<file path="config.mk">
export PLATFORM = asap7
export DESIGN_NAME = reaction_bcd_timer
export DESIGN_NICKNAME = d
export VERILOG_FILES = /design/src/rtl/reaction_bcd_timer.sv
export SDC_FILE = /design/constraint.sdc
export NUM_CORES = 1
export LEC_CHECK = 0
export BUFFER_PORTS_ARGS = -buffer_cell BUFx2_ASAP7_75t_R
export CAP_MARGIN = 20
export CORE_ASPECT_RATIO = 1.1
export CORE_MARGIN = 1
export CORE_UTILIZATION = 35
export CORNER = WC
export CTS_BUF_LIST = BUFx4_ASAP7_75t_R BUFx8_ASAP7_75t_R
export CTS_CLUSTER_DIAMETER = 50
export DETAILED_ROUTE_END_ITERATION = 7
export PLACE_DENSITY = 0.58
export SYNTH_ARGS = -nofsm -noshare
export SYNTH_HDL_FRONTEND = slang
export SYNTH_SLANG_ARGS = --single-unit
export TNS_END_PERCENT = 10
</file>
<file path="constraint.sdc">
# times in ps, capacitances in fF
create_clock -name clock_i -period 871 [get_ports clock_i]
set_input_delay 43.55 -clock clock_i [delete_from_list [all_inputs] [get_ports clock_i]]
set_output_delay 43.55 -clock clock_i [all_outputs]
set_load 10 [all_outputs]
</file>
<file path="src/rtl/reaction_bcd_timer.sv">
// Reaction-time counter: counts ms ticks as packed BCD while the stimulus is lit,
// freezes on stop and keeps the best non-overflowed result since reset.
module reaction_bcd_timer #(
  parameter int unsigned TICK_DIV = 50000,
  parameter int unsigned DIV_W    = 16
) (
  input  logic        clock_i,
  input  logic        reset_i,
  input  logic        run_i,
  input  logic        stop_i,
  input  logic        clear_i,
  output logic [15:0] bcd_o,
  output logic        counting_o,
  output logic        done_o,
  output logic        overflow_o,
  output logic [15:0] best_bcd_o,
  output logic        new_best_o
);

  typedef enum logic [1:0] {IDLE, COUNT, HOLD} state_e;

  localparam logic [DIV_W-1:0] TICK_LAST = DIV_W'(TICK_DIV - 1);

  state_e           state_q, state_d;
  logic [DIV_W-1:0] presc_q, presc_d;
  logic [15:0]      bcd_q, bcd_d;
  logic [15:0]      best_q, best_d;
  logic             best_valid_q, best_valid_d;
  logic             ovf_q, ovf_d;
  logic             done_q, done_d;
  logic             new_best_q, new_best_d;
  logic             counting_q, counting_d;
  logic             tick;

  function automatic logic [15:0] bcd_inc(input logic [15:0] v);
    logic [15:0] r;
    logic        carry;
    r     = v;
    carry = 1'b1;
    for (int i = 0; i < 4; i++) begin
      if (carry) begin
        if (v[i*4 +: 4] == 4'd9) begin
          r[i*4 +: 4] = 4'd0;
        end else begin
          r[i*4 +: 4] = v[i*4 +: 4] + 4'd1;
          carry       = 1'b0;
        end
      end
    end
    return r;
  endfunction

  assign tick = (presc_q == TICK_LAST);

  always_comb begin
    state_d      = state_q;
    presc_d      = '0;
    bcd_d        = bcd_q;
    ovf_d        = ovf_q;
    best_d       = best_q;
    best_valid_d = best_valid_q;
    done_d       = 1'b0;
    new_best_d   = 1'b0;
    case (state_q)
      IDLE: begin
        bcd_d = '0;
        ovf_d = 1'b0;
        if (run_i && !stop_i) state_d = COUNT;
      end
      COUNT: begin
        if (clear_i) begin
          state_d = IDLE;
          bcd_d   = '0;
          ovf_d   = 1'b0;
        end else if (stop_i) begin
          // a tick coinciding with stop is dropped: bcd_q is the frozen result
          state_d = HOLD;
          done_d  = 1'b1;
          if (!ovf_q && (!best_valid_q || bcd_q < best_q)) begin
            best_d       = bcd_q;
            best_valid_d = 1'b1;
            new_best_d   = 1'b1;
          end
        end else if (!run_i) begin
          state_d = IDLE;
          bcd_d   = '0;
          ovf_d   = 1'b0;
        end else begin
          presc_d = tick ? '0 : presc_q + 1'b1;
          if (tick) begin
            if (bcd_q == 16'h9999) ovf_d = 1'b1;
            else                   bcd_d = bcd_inc(bcd_q);
          end
        end
      end
      HOLD: begin
        if (clear_i) begin
          state_d = IDLE;
          bcd_d   = '0;
          ovf_d   = 1'b0;
        end
      end
      default: state_d = IDLE;
    endcase
    counting_d = (state_d == COUNT);
  end

  always_ff @(posedge clock_i or posedge reset_i) begin
    if (reset_i) begin
      state_q      <= IDLE;
      presc_q      <= '0;
      bcd_q        <= 16'h0000;
      best_q       <= 16'h9999;
      best_valid_q <= 1'b0;
      ovf_q        <= 1'b0;
      done_q       <= 1'b0;
      new_best_q   <= 1'b0;
      counting_q   <= 1'b0;
    end else begin
      state_q      <= state_d;
      presc_q      <= presc_d;
      bcd_q        <= bcd_d;
      best_q       <= best_d;
      best_valid_q <= best_valid_d;
      ovf_q        <= ovf_d;
      done_q       <= done_d;
      new_best_q   <= new_best_d;
      counting_q   <= counting_d;
    end
  end

  assign bcd_o      = bcd_q;
  assign counting_o = counting_q;
  assign done_o     = done_q;
  assign overflow_o = ovf_q;
  assign best_bcd_o = best_q;
  assign new_best_o = new_best_q;

endmodule
</file>
### Word level (Yosys, flattened, before mapping)

Cells that the tools add are included.

* multiplexer cells: 62
* $add $sub $neg: 5
* bitwise gates (word level): 1
* $lt $le $gt $ge: 1
* equality and inequality tests: 17
* reduce and logical (&&, ||, !) cells: 14

Operators with widths (count)
* $mux 16: 11
* $pmux 16 s3: 1
* $mux 1: 36
* $eq 16x16->1 const B: 2
* $mux 4: 7
* $ne 4x4->1 const B: 6
* $reduce_and 6->1: 3
* $add 16x1->16 const B: 1
* $add 4x1->4 const B: 4
* $eq 4x4->1 const B: 4
* $lt 16x16->1: 1
* $mux 2: 5
* $reduce_and 5->1: 2
* $pmux 2 s3: 1
* $eq 2x1->1 const B: 2
* $reduce_and 4->1: 1
* $logic_not 1->1: 3
* $ne 3x3->1 const B: 1
* $pmux 1 s3: 1
* $reduce_bool 3->1: 1
* $eq 2x2->1 const B: 1
* $logic_and 1x1->1: 2
* $logic_not 2->1: 1
* $ne 2x2->1 const B: 1
* other kinds (2): 2

* word-level logic and storage cells: 112
* output and inout bits: 36
* register bits: 55
* input bits: 5

### Depth between registers and ports, before layout

Gate-level depths: netlist (run 1).

* depth in word-level cells: 29
* gate-level depth with buffers: 9
* depth with buffers taken out: 7

### Worst setup path before layout (run 1)

No wires, ideal clock.

* path kind: register to register
* start point: reg presc_q[0]
* end point: reg presc_q[15]
* path buffers: 0
* data arrival time: 540.7 ps
* stages on the path, launching flop included: 8
* clock period less this slack: 574.7 ps
* setup time: 33.9 ps
* setup slack: 296.3 ps
* data required time: 837.1 ps
* path through: DFFASRHQNx1 > OR5x1 > OR5x1 > OR3x1 > OR3x1 > OR2x2 > XOR2x2 > AND2x2

* word-level cells in the longest chain between the ends: 6
* elaborated cells between the ends (all ways): 7
* those cells by class: add/sub (1); eq/ne (1); mux (5)

Ends and longest elaborated chain
* from (decl): line 25 `logic [DIV_W-1:0] presc_q, presc_d;`
* from (signal assigned): line 121 `presc_q <= presc_d;`
* $add 16x1->16 / $eq 16x16->1 (equally long branches): line 89, 53
* $mux 16 *: line 89 `presc_d = tick ? '0 : presc_q + 1'b1;`
* $mux 16 *: line 84 `end else if (!run_i) begin`
* $mux 16 *: line 75 `end else if (stop_i) begin`
* $mux 16 *: line 71 `if (clear_i) begin`
* $mux 16 *: line 64 `case (state_q)`
* via presc_d[15]: line 25

Mark *: on every way through the listed nets, which the timed path passes. The rest lies on a longest branch.
A chain may end at the register's enable or synchronous reset.

### Worst setup path after layout (run 1)

* start point: reg bcd_q[14], in the netlist bcd_o[14]
* end point: reg best_q[13], in the netlist best_bcd_o[13]

* word-level cells in the longest chain between the ends: 4

Ends and longest elaborated chain
* from (decl): line 26 `logic [15:0] bcd_q, bcd_d;`
* from (signal assigned): line 112 `bcd_q <= 16'h0000;`
* from (signal assigned): line 122 `bcd_q <= bcd_d;`
* $lt 16x16->1: line 79 `if (!ovf_q && (!best_valid_q || bcd_q < best_q)) begin`
* $logic_or 1x1->1: line 79
* $logic_and 1x1->1: line 79
* $reduce_and 4->1 (no source line)
* to (signal assigned): line 123 `best_q <= best_d;`
* to (decl): line 27 `logic [15:0] best_q, best_d;`

No other way between the ends.

==> results.json, run 1 <==
{
  "grt_pass1_vias": 3745,
  "coreArea_um2": 153.3,
  "io_pins": 41,
  "crit_type": "reg -> reg",
  "numClockSinks": 54,
  "num-fill-cells": 805,
  "clkSlewWorstSetupHoldPaths_ps": 48,
  "grt_usage_pct": 6.977,
  "register_area_um2": 20.47,
  "power_density_mw_per_mm2": 2589,
  "period_share_pct": 71.48,
  "dpl.hpwl_um": 848.3,
  "cts_inserted_buffers": 5,
  "reg2reg_depth": 8,
  "num_vias": 4156,
  "synth-seq-area-share_pct": 37.58,
  "yosysWarningCount": 1,
  "switching_share_pct": 48.53,
  "start_kind": "register",
  "grt_pass1_wl_um": 1898,
  "grt_overflow": 0,
  "final_layout_size_suffix_gt1_share_pct": 23.85,
  "maxCapViolCount": 0,
  "crit_path_start": "bcd_o[14]$_DFFE_PP0P_",
  "hold_ws_ps": 8.727,
  "switching_power_mw": 0.07784,
  "synth-async-reset-ratio_pct": 100.0,
  "diodes": 0,
  "syn_area_per_cell_um2": 0.1313,
  "status": "complete, no violations",
  "cp.required_ps": 941,
  "final_cell_mix": "74 x AND3x1, 54 x DFFASRHQNx1, 54 x TIEHIx1, 51 x BUFx2, 44 x INVx1",
  "wire_per_inst_um": 1.990,
  "fp.dieArea_um2": 209.6,
  "synth_seq_cells": 54,
  "synth_cell_types": 32,
  "p_int_mw": 0.08193,
  "die_width_um": 13.89,
  "gp_congestion": 0.5284,
  "finalHoldViolCount": 0,
  "fmax_mhz": 1606,
  "setup_violations": 0,
  "multi_input_area_um2": 29.80,
  "endpoint_kind": "register",
  "worst_pin_slew_ps": 241.4,
  "remaining_drc_errors": 0,
  "crit_arrival_ps": 692,
  "combPwrFrac_pct": 46.9,
  "fin_crit_ps": 622.6,
  "hold_path_class": "in -> async",
  "layout_commonest_cell": "AND3x1",
  "cts_setup_buffers": 0,
  "postSynthCellCount": 415,
  "cts_max_level": 2,
  "place.port_buffers": 40,
  "m3_length_um": 611,
  "power_leakage_nw": 631.8,
  "clkLatencyLatePin_ps": 89,
  "dominantRegCellSynth": "DFFASRHQNx1",
  "r2r_end": "best_bcd_o[13]$_DFFE_PP0P_",
  "drv_slew": 0,
  "rsz0062_at_grt": "no",
  "area_growth_pct": 13.73,
  "wl_m4_um": 85,
  "antenna_left": 0,
  "dr.pass1.iters": 4,
  "total_power_mw": 0.1604,
  "fin_skew_ps": 8.732,
  "ir_drop_mv": 0.7002,
  "cts_buffer_depth": 2,
  "nets": 504,
  "cp_max_fo": 24,
  "drt-total-wl_um": 1184,
  "r2r-start": "bcd_o[14]$_DFFE_PP0P_",
  "fin_tns_setup_ps": 0,
  "cts-root-buf": "BUFx4",
  "rrSetupSlack_ps": 248,
  "netlist_area_um2": 54.47,
  "cts_tree": "done",
  "via_per_inst": 6.985,
  "pre_cts_ws_ps": 252.1,
  "p_clk_share_pct": 16.8,
  "final_util_pct": 40.42,
  "layout_setup_ws_ps": 248.4,
  "rows": 48,
  "seq_power_share_pct": 36.2,
  "initial_core_util_pct": 35.54,
  "drt_iter0_markers": 115,
  "die_y_um": 15.08,
  "cts-resized-gates": 0,
  "wl_m2_um": 462,
  "grt_max_degree": 34,
  "max_slew_margin_pct": 24.57
}
## cell usage after synthesis (8+ instances only)
master / instances / area share, %
INVx1: 45 / 3.6
OR2x2: 8 / 1.3
OR4x1: 25 / 4.7
AND2x2: 16 / 2.6
AO21x1: 28 / 4.5
AOI211x1: 16 / 5.1
NAND2x1: 20 / 3.2
DFFASRHQNx1: 54 / 38
OR3x1: 30 / 4.8
AND3x1: 74 / 12
XNOR2x2: 11 / 3.2
BUFx2: 26 / 3.5
## logic make-up (layout without fill, tap and decap cells)
family,Yosys count,count (layout),share of synthesized area (%)
AND/OR/NAND/NOR,189,189,31.64
AO/OA/AOI/OAI,78,78,17.88
buffers and inverters,75,106,7.628
flip-flops,54,54,37.58
XOR/XNOR,16,16,4.711
adder cells (fa/ha/maj),2,2,0.4818
other,1,54,0.08030
## worst max-delay path, stage by stage (launching register included)
cell         delay [ps]
DFFASRHQNx1         126
XNOR2x2              69
OA211x2              54
OA211x2              58
AO21x1              107
BUFx2                83
AND3x1               37
AOI211x1             23
AND3x1               43
## stage by stage
stage	std cells	area [µm²]
finish	595	61.95
global route	595	61.95
CTS	595	61.95
detailed placement	581	60.81
global placement	581	60.81
floorplan	468	56.79
## what timing repair did
action / in CTS / in global routing
endpoints found under the hold margin: 32 / 0
hold buffers: 7 / 0
endpoints found under the setup margin: 0 / 0
## registers in the layout, indices dropped and copies added, names as in the netlist
signal / flops
bcd_o: 16
best_valid_q: 1
overflow_o: 1
best_bcd_o: 16
state_q: 2
presc_q: 16
new_best_o: 1
done_o: 1
## power groups by stage
stage                     Clock (mW)  Combinational (mW)  Sequential (mW)
final                         0.0270              0.0753           0.0581
after global routing          0.0293              0.0784           0.0590
after CTS                     0.0277              0.0756           0.0580
after floorplan                    0              0.0643           0.0573
after detailed placement           0              0.0750           0.0593
after global placement             0              0.0748           0.0591
## worst max-delay path by stage
stage	end	slack [ps]
after floorplan	presc_q[15]$_DFF_PP0_	296
after global routing	best_bcd_o[13]$_DFFE_PP0P_	221
after global placement	best_bcd_o[13]$_DFFE_PP0P_	261
after detailed placement	best_bcd_o[13]$_DFFE_PP0P_	252
after CTS	best_bcd_o[13]$_DFFE_PP0P_	252
final	best_bcd_o[13]$_DFFE_PP0P_	248
## layer usage
layer | share of wire [%] | global-route usage (%) | up-vias
M4 | 7.2 | 1.837 | 32
M2 | 39 | 15.89 | 2311
M1 | - | - | 1582
M3 | 52 | 14.60 | 231
M5 | 2.0 | 1.479 | 0
M7 | 0 | 0 | -
M6 | 0 | 0 | 0
## area by class of cell
type                    instances  share of cell area (%)
multi-input cells             285                   48.11
well taps                      96                   4.519
clock inverters                 2                  0.1883
clock buffers                   5                  0.8237
inverters                      48                   3.507
flip-flops and latches         54                   33.04
tie cells                      54                   3.813
repair buffers                 51                   6.001
No activity file was read; power rests on OpenSTA's default activity.
==> inputs of run 2 (changes only) <==
==> constraint.sdc (replaced) <==
# times in ps, capacitances in fF
create_clock -name clock_i -period 610 [get_ports clock_i]
set_input_delay 30.5 -clock clock_i [delete_from_list [all_inputs] [get_ports clock_i]]
set_output_delay 30.5 -clock clock_i [all_outputs]
set_load 10 [all_outputs]
==> run 2 against run 1 <==
Effect of this change:
- worst hold slack got worse by 3.3 ps
- die area did not move
- highest routed layer unchanged
- largest power group unchanged
- clock skew fell by 1.5 ps
- combinational power rose by 46%
- sequential cell count did not move
- clock power rose by 52%
- fmax rose by 9.9%
- worst setup slack got worse by 200 ps
==> results.json, run 2 (synthesized netlist as in run 1, its figures left out) <==
{
  "hold_path_class": "in -> async",
  "pre_cts_ws_ps": 52.66,
  "numClockSinks": 54,
  "grt_max_degree": 34,
  "hold_ws_ps": 5.417,
  "fin_crit_ps": 566.3,
  "final_cell_mix": "74 x AND3x1, 63 x BUFx2, 54 x DFFASRHQNx1, 54 x TIEHIx1, 44 x INVx1",
  "grtUsagem3_pct": 14.73,
  "die_width_um": 13.89,
  "diodes": 0,
  "cts-root-buf": "BUFx4",
  "status": "complete, no violations",
  "fmax_mhz": 1766,
  "maxCapViolCount": 0,
  "num-fill-cells": 757,
  "clkSlewWorstSetupHoldPaths_ps": 41,
  "cts_max_level": 2,
  "fin_tns_setup_ps": 0,
  "grt_pass1_vias": 3789,
  "nets": 519,
  "antenna_left": 0,
  "cts_inserted_buffers": 5,
  "grt_usage_pct": 7.152,
  "place.port_buffers": 40,
  "period_share_pct": 92.83,
  "rsz0062_at_grt": "no",
  "grt_pass1_wl_um": 1953,
  "endpoint_kind": "register",
  "drt_iter0_markers": 111,
  "grt_overflow": 0,
  "cp_max_fo": 13,
  "crit_arrival_ps": 626,
  "drv_slew": 0,
  "drt-total-wl_um": 1210,
  "crit_type": "reg -> reg",
  "remaining_drc_errors": 0,
  "via_per_inst": 7.113,
  "initial_core_util_pct": 35.54,
  "setup_violations": 0,
  "clkLatencyLatePin_ps": 88,
  "fin_skew_ps": 7.245,
  "die_y_um": 15.08,
  "cts_buffer_depth": 2,
  "worst_pin_slew_ps": 227.1,
  "power_density_mw_per_mm2": 3688,
  "final_cell_area_um2": 63.20,
  "start_kind": "register",
  "layout_commonest_cell": "AND3x1",
  "dr.pass1.iters": 4,
  "area_growth_pct": 16.03,
  "io_pins": 41,
  "cts_setup_buffers": 0,
  "final_layout_size_suffix_gt1_share_pct": 25.93,
  "rows": 48,
  "power_leakage_nw": 663.4,
  "reg2reg_depth": 7,
  "cts_tree": "done",
  "wire_per_inst_um": 1.987,
  "coreArea_um2": 153.3,
  "fp.dieArea_um2": 209.6,
  "num_vias": 4332,
  "grt.m2_usage_pct": 16.53,
  "ir_drop_mv": 1.375,
  "top_usage_layer": "M2",
  "max_slew_margin_pct": 29.03,
  "layout_setup_ws_ps": 43.73,
  "gp_congestion": 0.5292,
  "cp.required_ps": 670,
  "finalHoldViolCount": 0,
  "grtUsagem4_pct": 2.008,
  "placed_area_um2": 61.94,
  "dpl.hpwl_um": 863.9
}
## run 2: cell types whose count changed in the layout (fill, tap and decap cells not counted)
cell / delta
BUFx3: +2
BUFx6f: +1
BUFx8: +1
INVx2: -2
BUFx2: +12
## run 2: layer usage
layer,wire (µm),up-vias
M2,475,2441
M7,0,-
M5,23,0
M4,96,32
M3,614,248
M6,0,0
M1,-,1611
## run 2: through the flow
stage               total power [mW]  util [%]  std cells
floorplan                     0.1734         -        468
global placement              0.1921     40.41        595
detailed placement            0.1930     40.41        595
CTS                           0.2344     41.24        609
global route                  0.2422     41.24        609
finish                        0.2331     41.24        609
## run 2: final timing paths
kind | start | end | slack (ps)
setup / recovery | presc_q[1]$_DFF_PP0_ | bcd_o[15]$_DFFE_PP0P_ | 44
hold / removal | reset_i | state_q[0]$_DFF_PP0_ | 5
setup reg to reg | presc_q[1]$_DFF_PP0_ | bcd_o[15]$_DFFE_PP0P_ | 44
hold reg to reg | presc_q[9]$_DFF_PP0_ | presc_q[9]$_DFF_PP0_ | 101
max in group asynchronous | reset_i | presc_q[15]$_DFF_PP0_ | 465
min in group clock_i | stop_i | done_o$_DFF_PP0_ | 7
## run 2: what timing repair did
| item | 4_1_cts | 5_1_grt |
|---|---|---|
| endpoints found under the hold margin | 26 | 0 |
| hold buffers | 8 | 0 |
| gates resized for setup | 0 | 0 |
## run 2: power breakdown
| group | total [mW] | switching (mW) | internal [mW] |
|---|---|---|---|
| clock | 0.0411 | 0.0250 | 0.0160 |
| combinational | 0.110 | 0.0723 | 0.0374 |
| sequential | 0.0818 | 0.0133 | 0.0684 |
## run 2: cell type report
cell class | count | area, µm² | share of cell area [%]
multi-input cells | 285 | 29.80 | 47.15
flip-flops and latches | 54 | 20.47 | 32.39
repair buffers | 66 | 4.913 | 7.774
well taps | 96 | 2.799 | 4.429
tie cells | 54 | 2.362 | 3.737
inverters | 48 | 2.172 | 3.437
clock buffers | 6 | 0.6853 | 1.084
## run 2: critical path: stages (launching register included)
cell         delay [ps]
DFFASRHQNx1         122
OR4x1                79
OR4x1                69
OA31x2               42
AO211x2              64
OR5x1                88
XNOR2x2              48
AND2x2               28
==> inputs of run 3 (changes only) <==
--- a/config.mk
+++ b/config.mk
@@ -15,6 +15,7 @@
 export CTS_CLUSTER_DIAMETER = 50
 export DETAILED_ROUTE_END_ITERATION = 7
 export PLACE_DENSITY = 0.58
+export REMOVE_ABC_BUFFERS = 1
 export SYNTH_ARGS = -nofsm -noshare
 export SYNTH_HDL_FRONTEND = slang
 export SYNTH_SLANG_ARGS = --single-unit
==> run 3 against run 2 <==
Effect of this change:
- clock power rose by 10%
- cell count is 0.66% higher
- worst setup slack lost 3.4 ps
- die area stayed put
- register-to-register slack got worse by 3 ps
- worst hold slack gained 3.0 ps
- via count unchanged
- highest routed layer unchanged
- core utilization is 0.29 points higher
- first-iteration DRC count rose by 1.8%
- sequential power is 1% lower
- final area is 0.69% higher
==> results.json, run 3 (synthesized netlist as in run 1, its figures left out) <==
{
  "status": "complete, no violations",
  "gp_congestion": 0.5315,
  "crit_type": "reg -> reg",
  "cts-resized-gates": 0,
  "grt_overflow": 0,
  "cp_slowest_cell": "DFFASRHQNx1",
  "fmax_mhz": 1755,
  "cp_max_fo": 13,
  "fin_crit_ps": 569.7,
  "clkSlewWorstSetupHoldPaths_ps": 43,
  "dr.pass1.iters": 4,
  "crit_chain": "OR4x1 -> OR4x1 -> OA31x2 -> AO211x2 -> OR5x1 -> XNOR2x2 -> AND2x2",
  "maxCapViolCount": 0,
  "clkLatencyLatePin_ps": 91,
  "cts-root-buf": "BUFx4",
  "cts_buffer_depth": 2,
  "dpl.hpwl_um": 864.7,
  "total_power_mw": 0.2388,
  "finalHoldViolCount": 0,
  "final_util_pct": 41.52,
  "worst_pin_slew_ps": 234.4,
  "layout_setup_ws_ps": 40.28,
  "drv_slew": 0,
  "rows": 48,
  "wire_per_inst_um": 2.007,
  "remaining_drc_errors": 0,
  "power_leakage_nw": 673.1,
  "pre_cts_ws_ps": 49.25,
  "cp.required_ps": 670,
  "initial_core_util_pct": 35.54,
  "critPathBufInv": 0,
  "drt-total-wl_um": 1230,
  "grt_pass1_wl_um": 1941,
  "die_y_um": 15.08,
  "max_slew_margin_pct": 26.76,
  "fin_skew_ps": 9.150,
  "wl_m2_um": 479,
  "hold_ws_ps": 8.415,
  "die_width_um": 13.89,
  "area_growth_pct": 16.84,
  "endpoint_kind": "register",
  "path_delay_family": "simple AND/OR/NAND/NOR gates",
  "crit_arrival_ps": 630,
  "grt_usage_pct": 7.162,
  "layout_commonest_cell": "AND3x1",
  "rrSetupSlack_ps": 40,
  "fp.dieArea_um2": 209.6,
  "ir_drop_mv": 1.021,
  "antenna_left": 0,
  "final_cell_mix": "74 x AND3x1, 64 x BUFx2, 54 x DFFASRHQNx1, 54 x TIEHIx1, 44 x INVx1",
  "power_density_mw_per_mm2": 3752,
  "wl_m4_um": 96,
  "start_kind": "register",
  "via_per_inst": 7.067,
  "crit_top_cell": "OR4x1",
  "hold_path_class": "in -> async",
  "setup_violations": 0,
  "cts_tree": "done",
  "m3_length_um": 626,
  "cts_max_level": 2,
  "io_pins": 41,
  "fin_tns_setup_ps": 0,
  "num_vias": 4332,
  "place.port_buffers": 40,
  "drt_iter0_markers": 113,
  "grt_max_degree": 41,
  "numClockSinks": 54,
  "critical_path.max_stage_delay_ps": 123,
  "cts_inserted_buffers": 5,
  "grt_pass1_vias": 3929,
  "nets": 521,
  "coreArea_um2": 153.3,
  "diodes": 0,
  "period_share_pct": 93.40,
  "cts_setup_buffers": 0,
  "final_layout_size_suffix_gt1_share_pct": 26.50,
  "rsz0062_at_grt": "no"
}
run 3: cell count changes in the layout (fill, tap and decap cells not counted), sizes merged:
cell,change
BUF,+3
INV,+1
run 3: path summary, 6_finish.rpt:
kind | from | endpoint | depth (start not counted)
worst max-delay path | presc_q[1]$_DFF_PP0_ | bcd_o[15]$_DFFE_PP0P_ | 7
worst min-delay path | reset_i | presc_q[10]$_DFF_PP0_ | 3
worst max register to register | presc_q[1]$_DFF_PP0_ | bcd_o[15]$_DFFE_PP0P_ | 7
worst min register to register | presc_q[9]$_DFF_PP0_ | presc_q[9]$_DFF_PP0_ | 2
max in group asynchronous | reset_i | bcd_o[14]$_DFFE_PP0P_ | 4
min in group clock_i | clear_i | done_o$_DFF_PP0_ | 4
run 3: worst reg2reg max path: stages, from the launching register on:
cell,delay [ps]
DFFASRHQNx1,123
OR4x1,79
OR4x1,70
OA31x2,43
AO211x2,63
OR5x1,88
XNOR2x2,48
AND2x2,28
run 3: power breakdown:
part	switching, mW	total [mW]	internal [mW]
clock	0.0266	0.0452	0.0186
sequential	0.0122	0.0807	0.0684
combinational	0.0738	0.113	0.0385
total	0.113	0.239	0.125
run 3: cell type report:
| class | count | area [µm²] |
|---|---|---|
| inverters | 48 | 2.172 |
| well taps | 96 | 2.799 |
| tie cells | 54 | 2.362 |
| multi-input cells | 285 | 29.80 |
| fillers | 766 | 89.62 |
| repair buffers | 68 | 5.190 |
| clock buffers | 7 | 0.7873 |
| clock inverters | 1 | 0.05832 |
| flip-flops and latches | 54 | 20.47 |
run 3: through the flow:
stage	instance area, µm²	std cells
final	63.64	613
after global routing	63.64	613
after CTS	63.64	613
after detailed placement	62.14	596
after global placement	62.14	596
after floorplan	54.78	441
run 3: timing repair:
item | CTS | global route
setup endpoints to repair | 0 | 0
hold buffers | 9 | 0
hold endpoints to repair | 34 | 0
run 3: routing by layer:
metal | GRT usage [%] | vias to the layer above | part of all wire, %
M1 | - | 1617 | -
M2 | 16.09 | 2447 | 39
M3 | 14.98 | 236 | 51
M4 | 1.913 | 32 | 7.8
M5 | 1.736 | 0 | 2.3
M6 | 0 | 0 | 0
M7 | 0 | - | 0
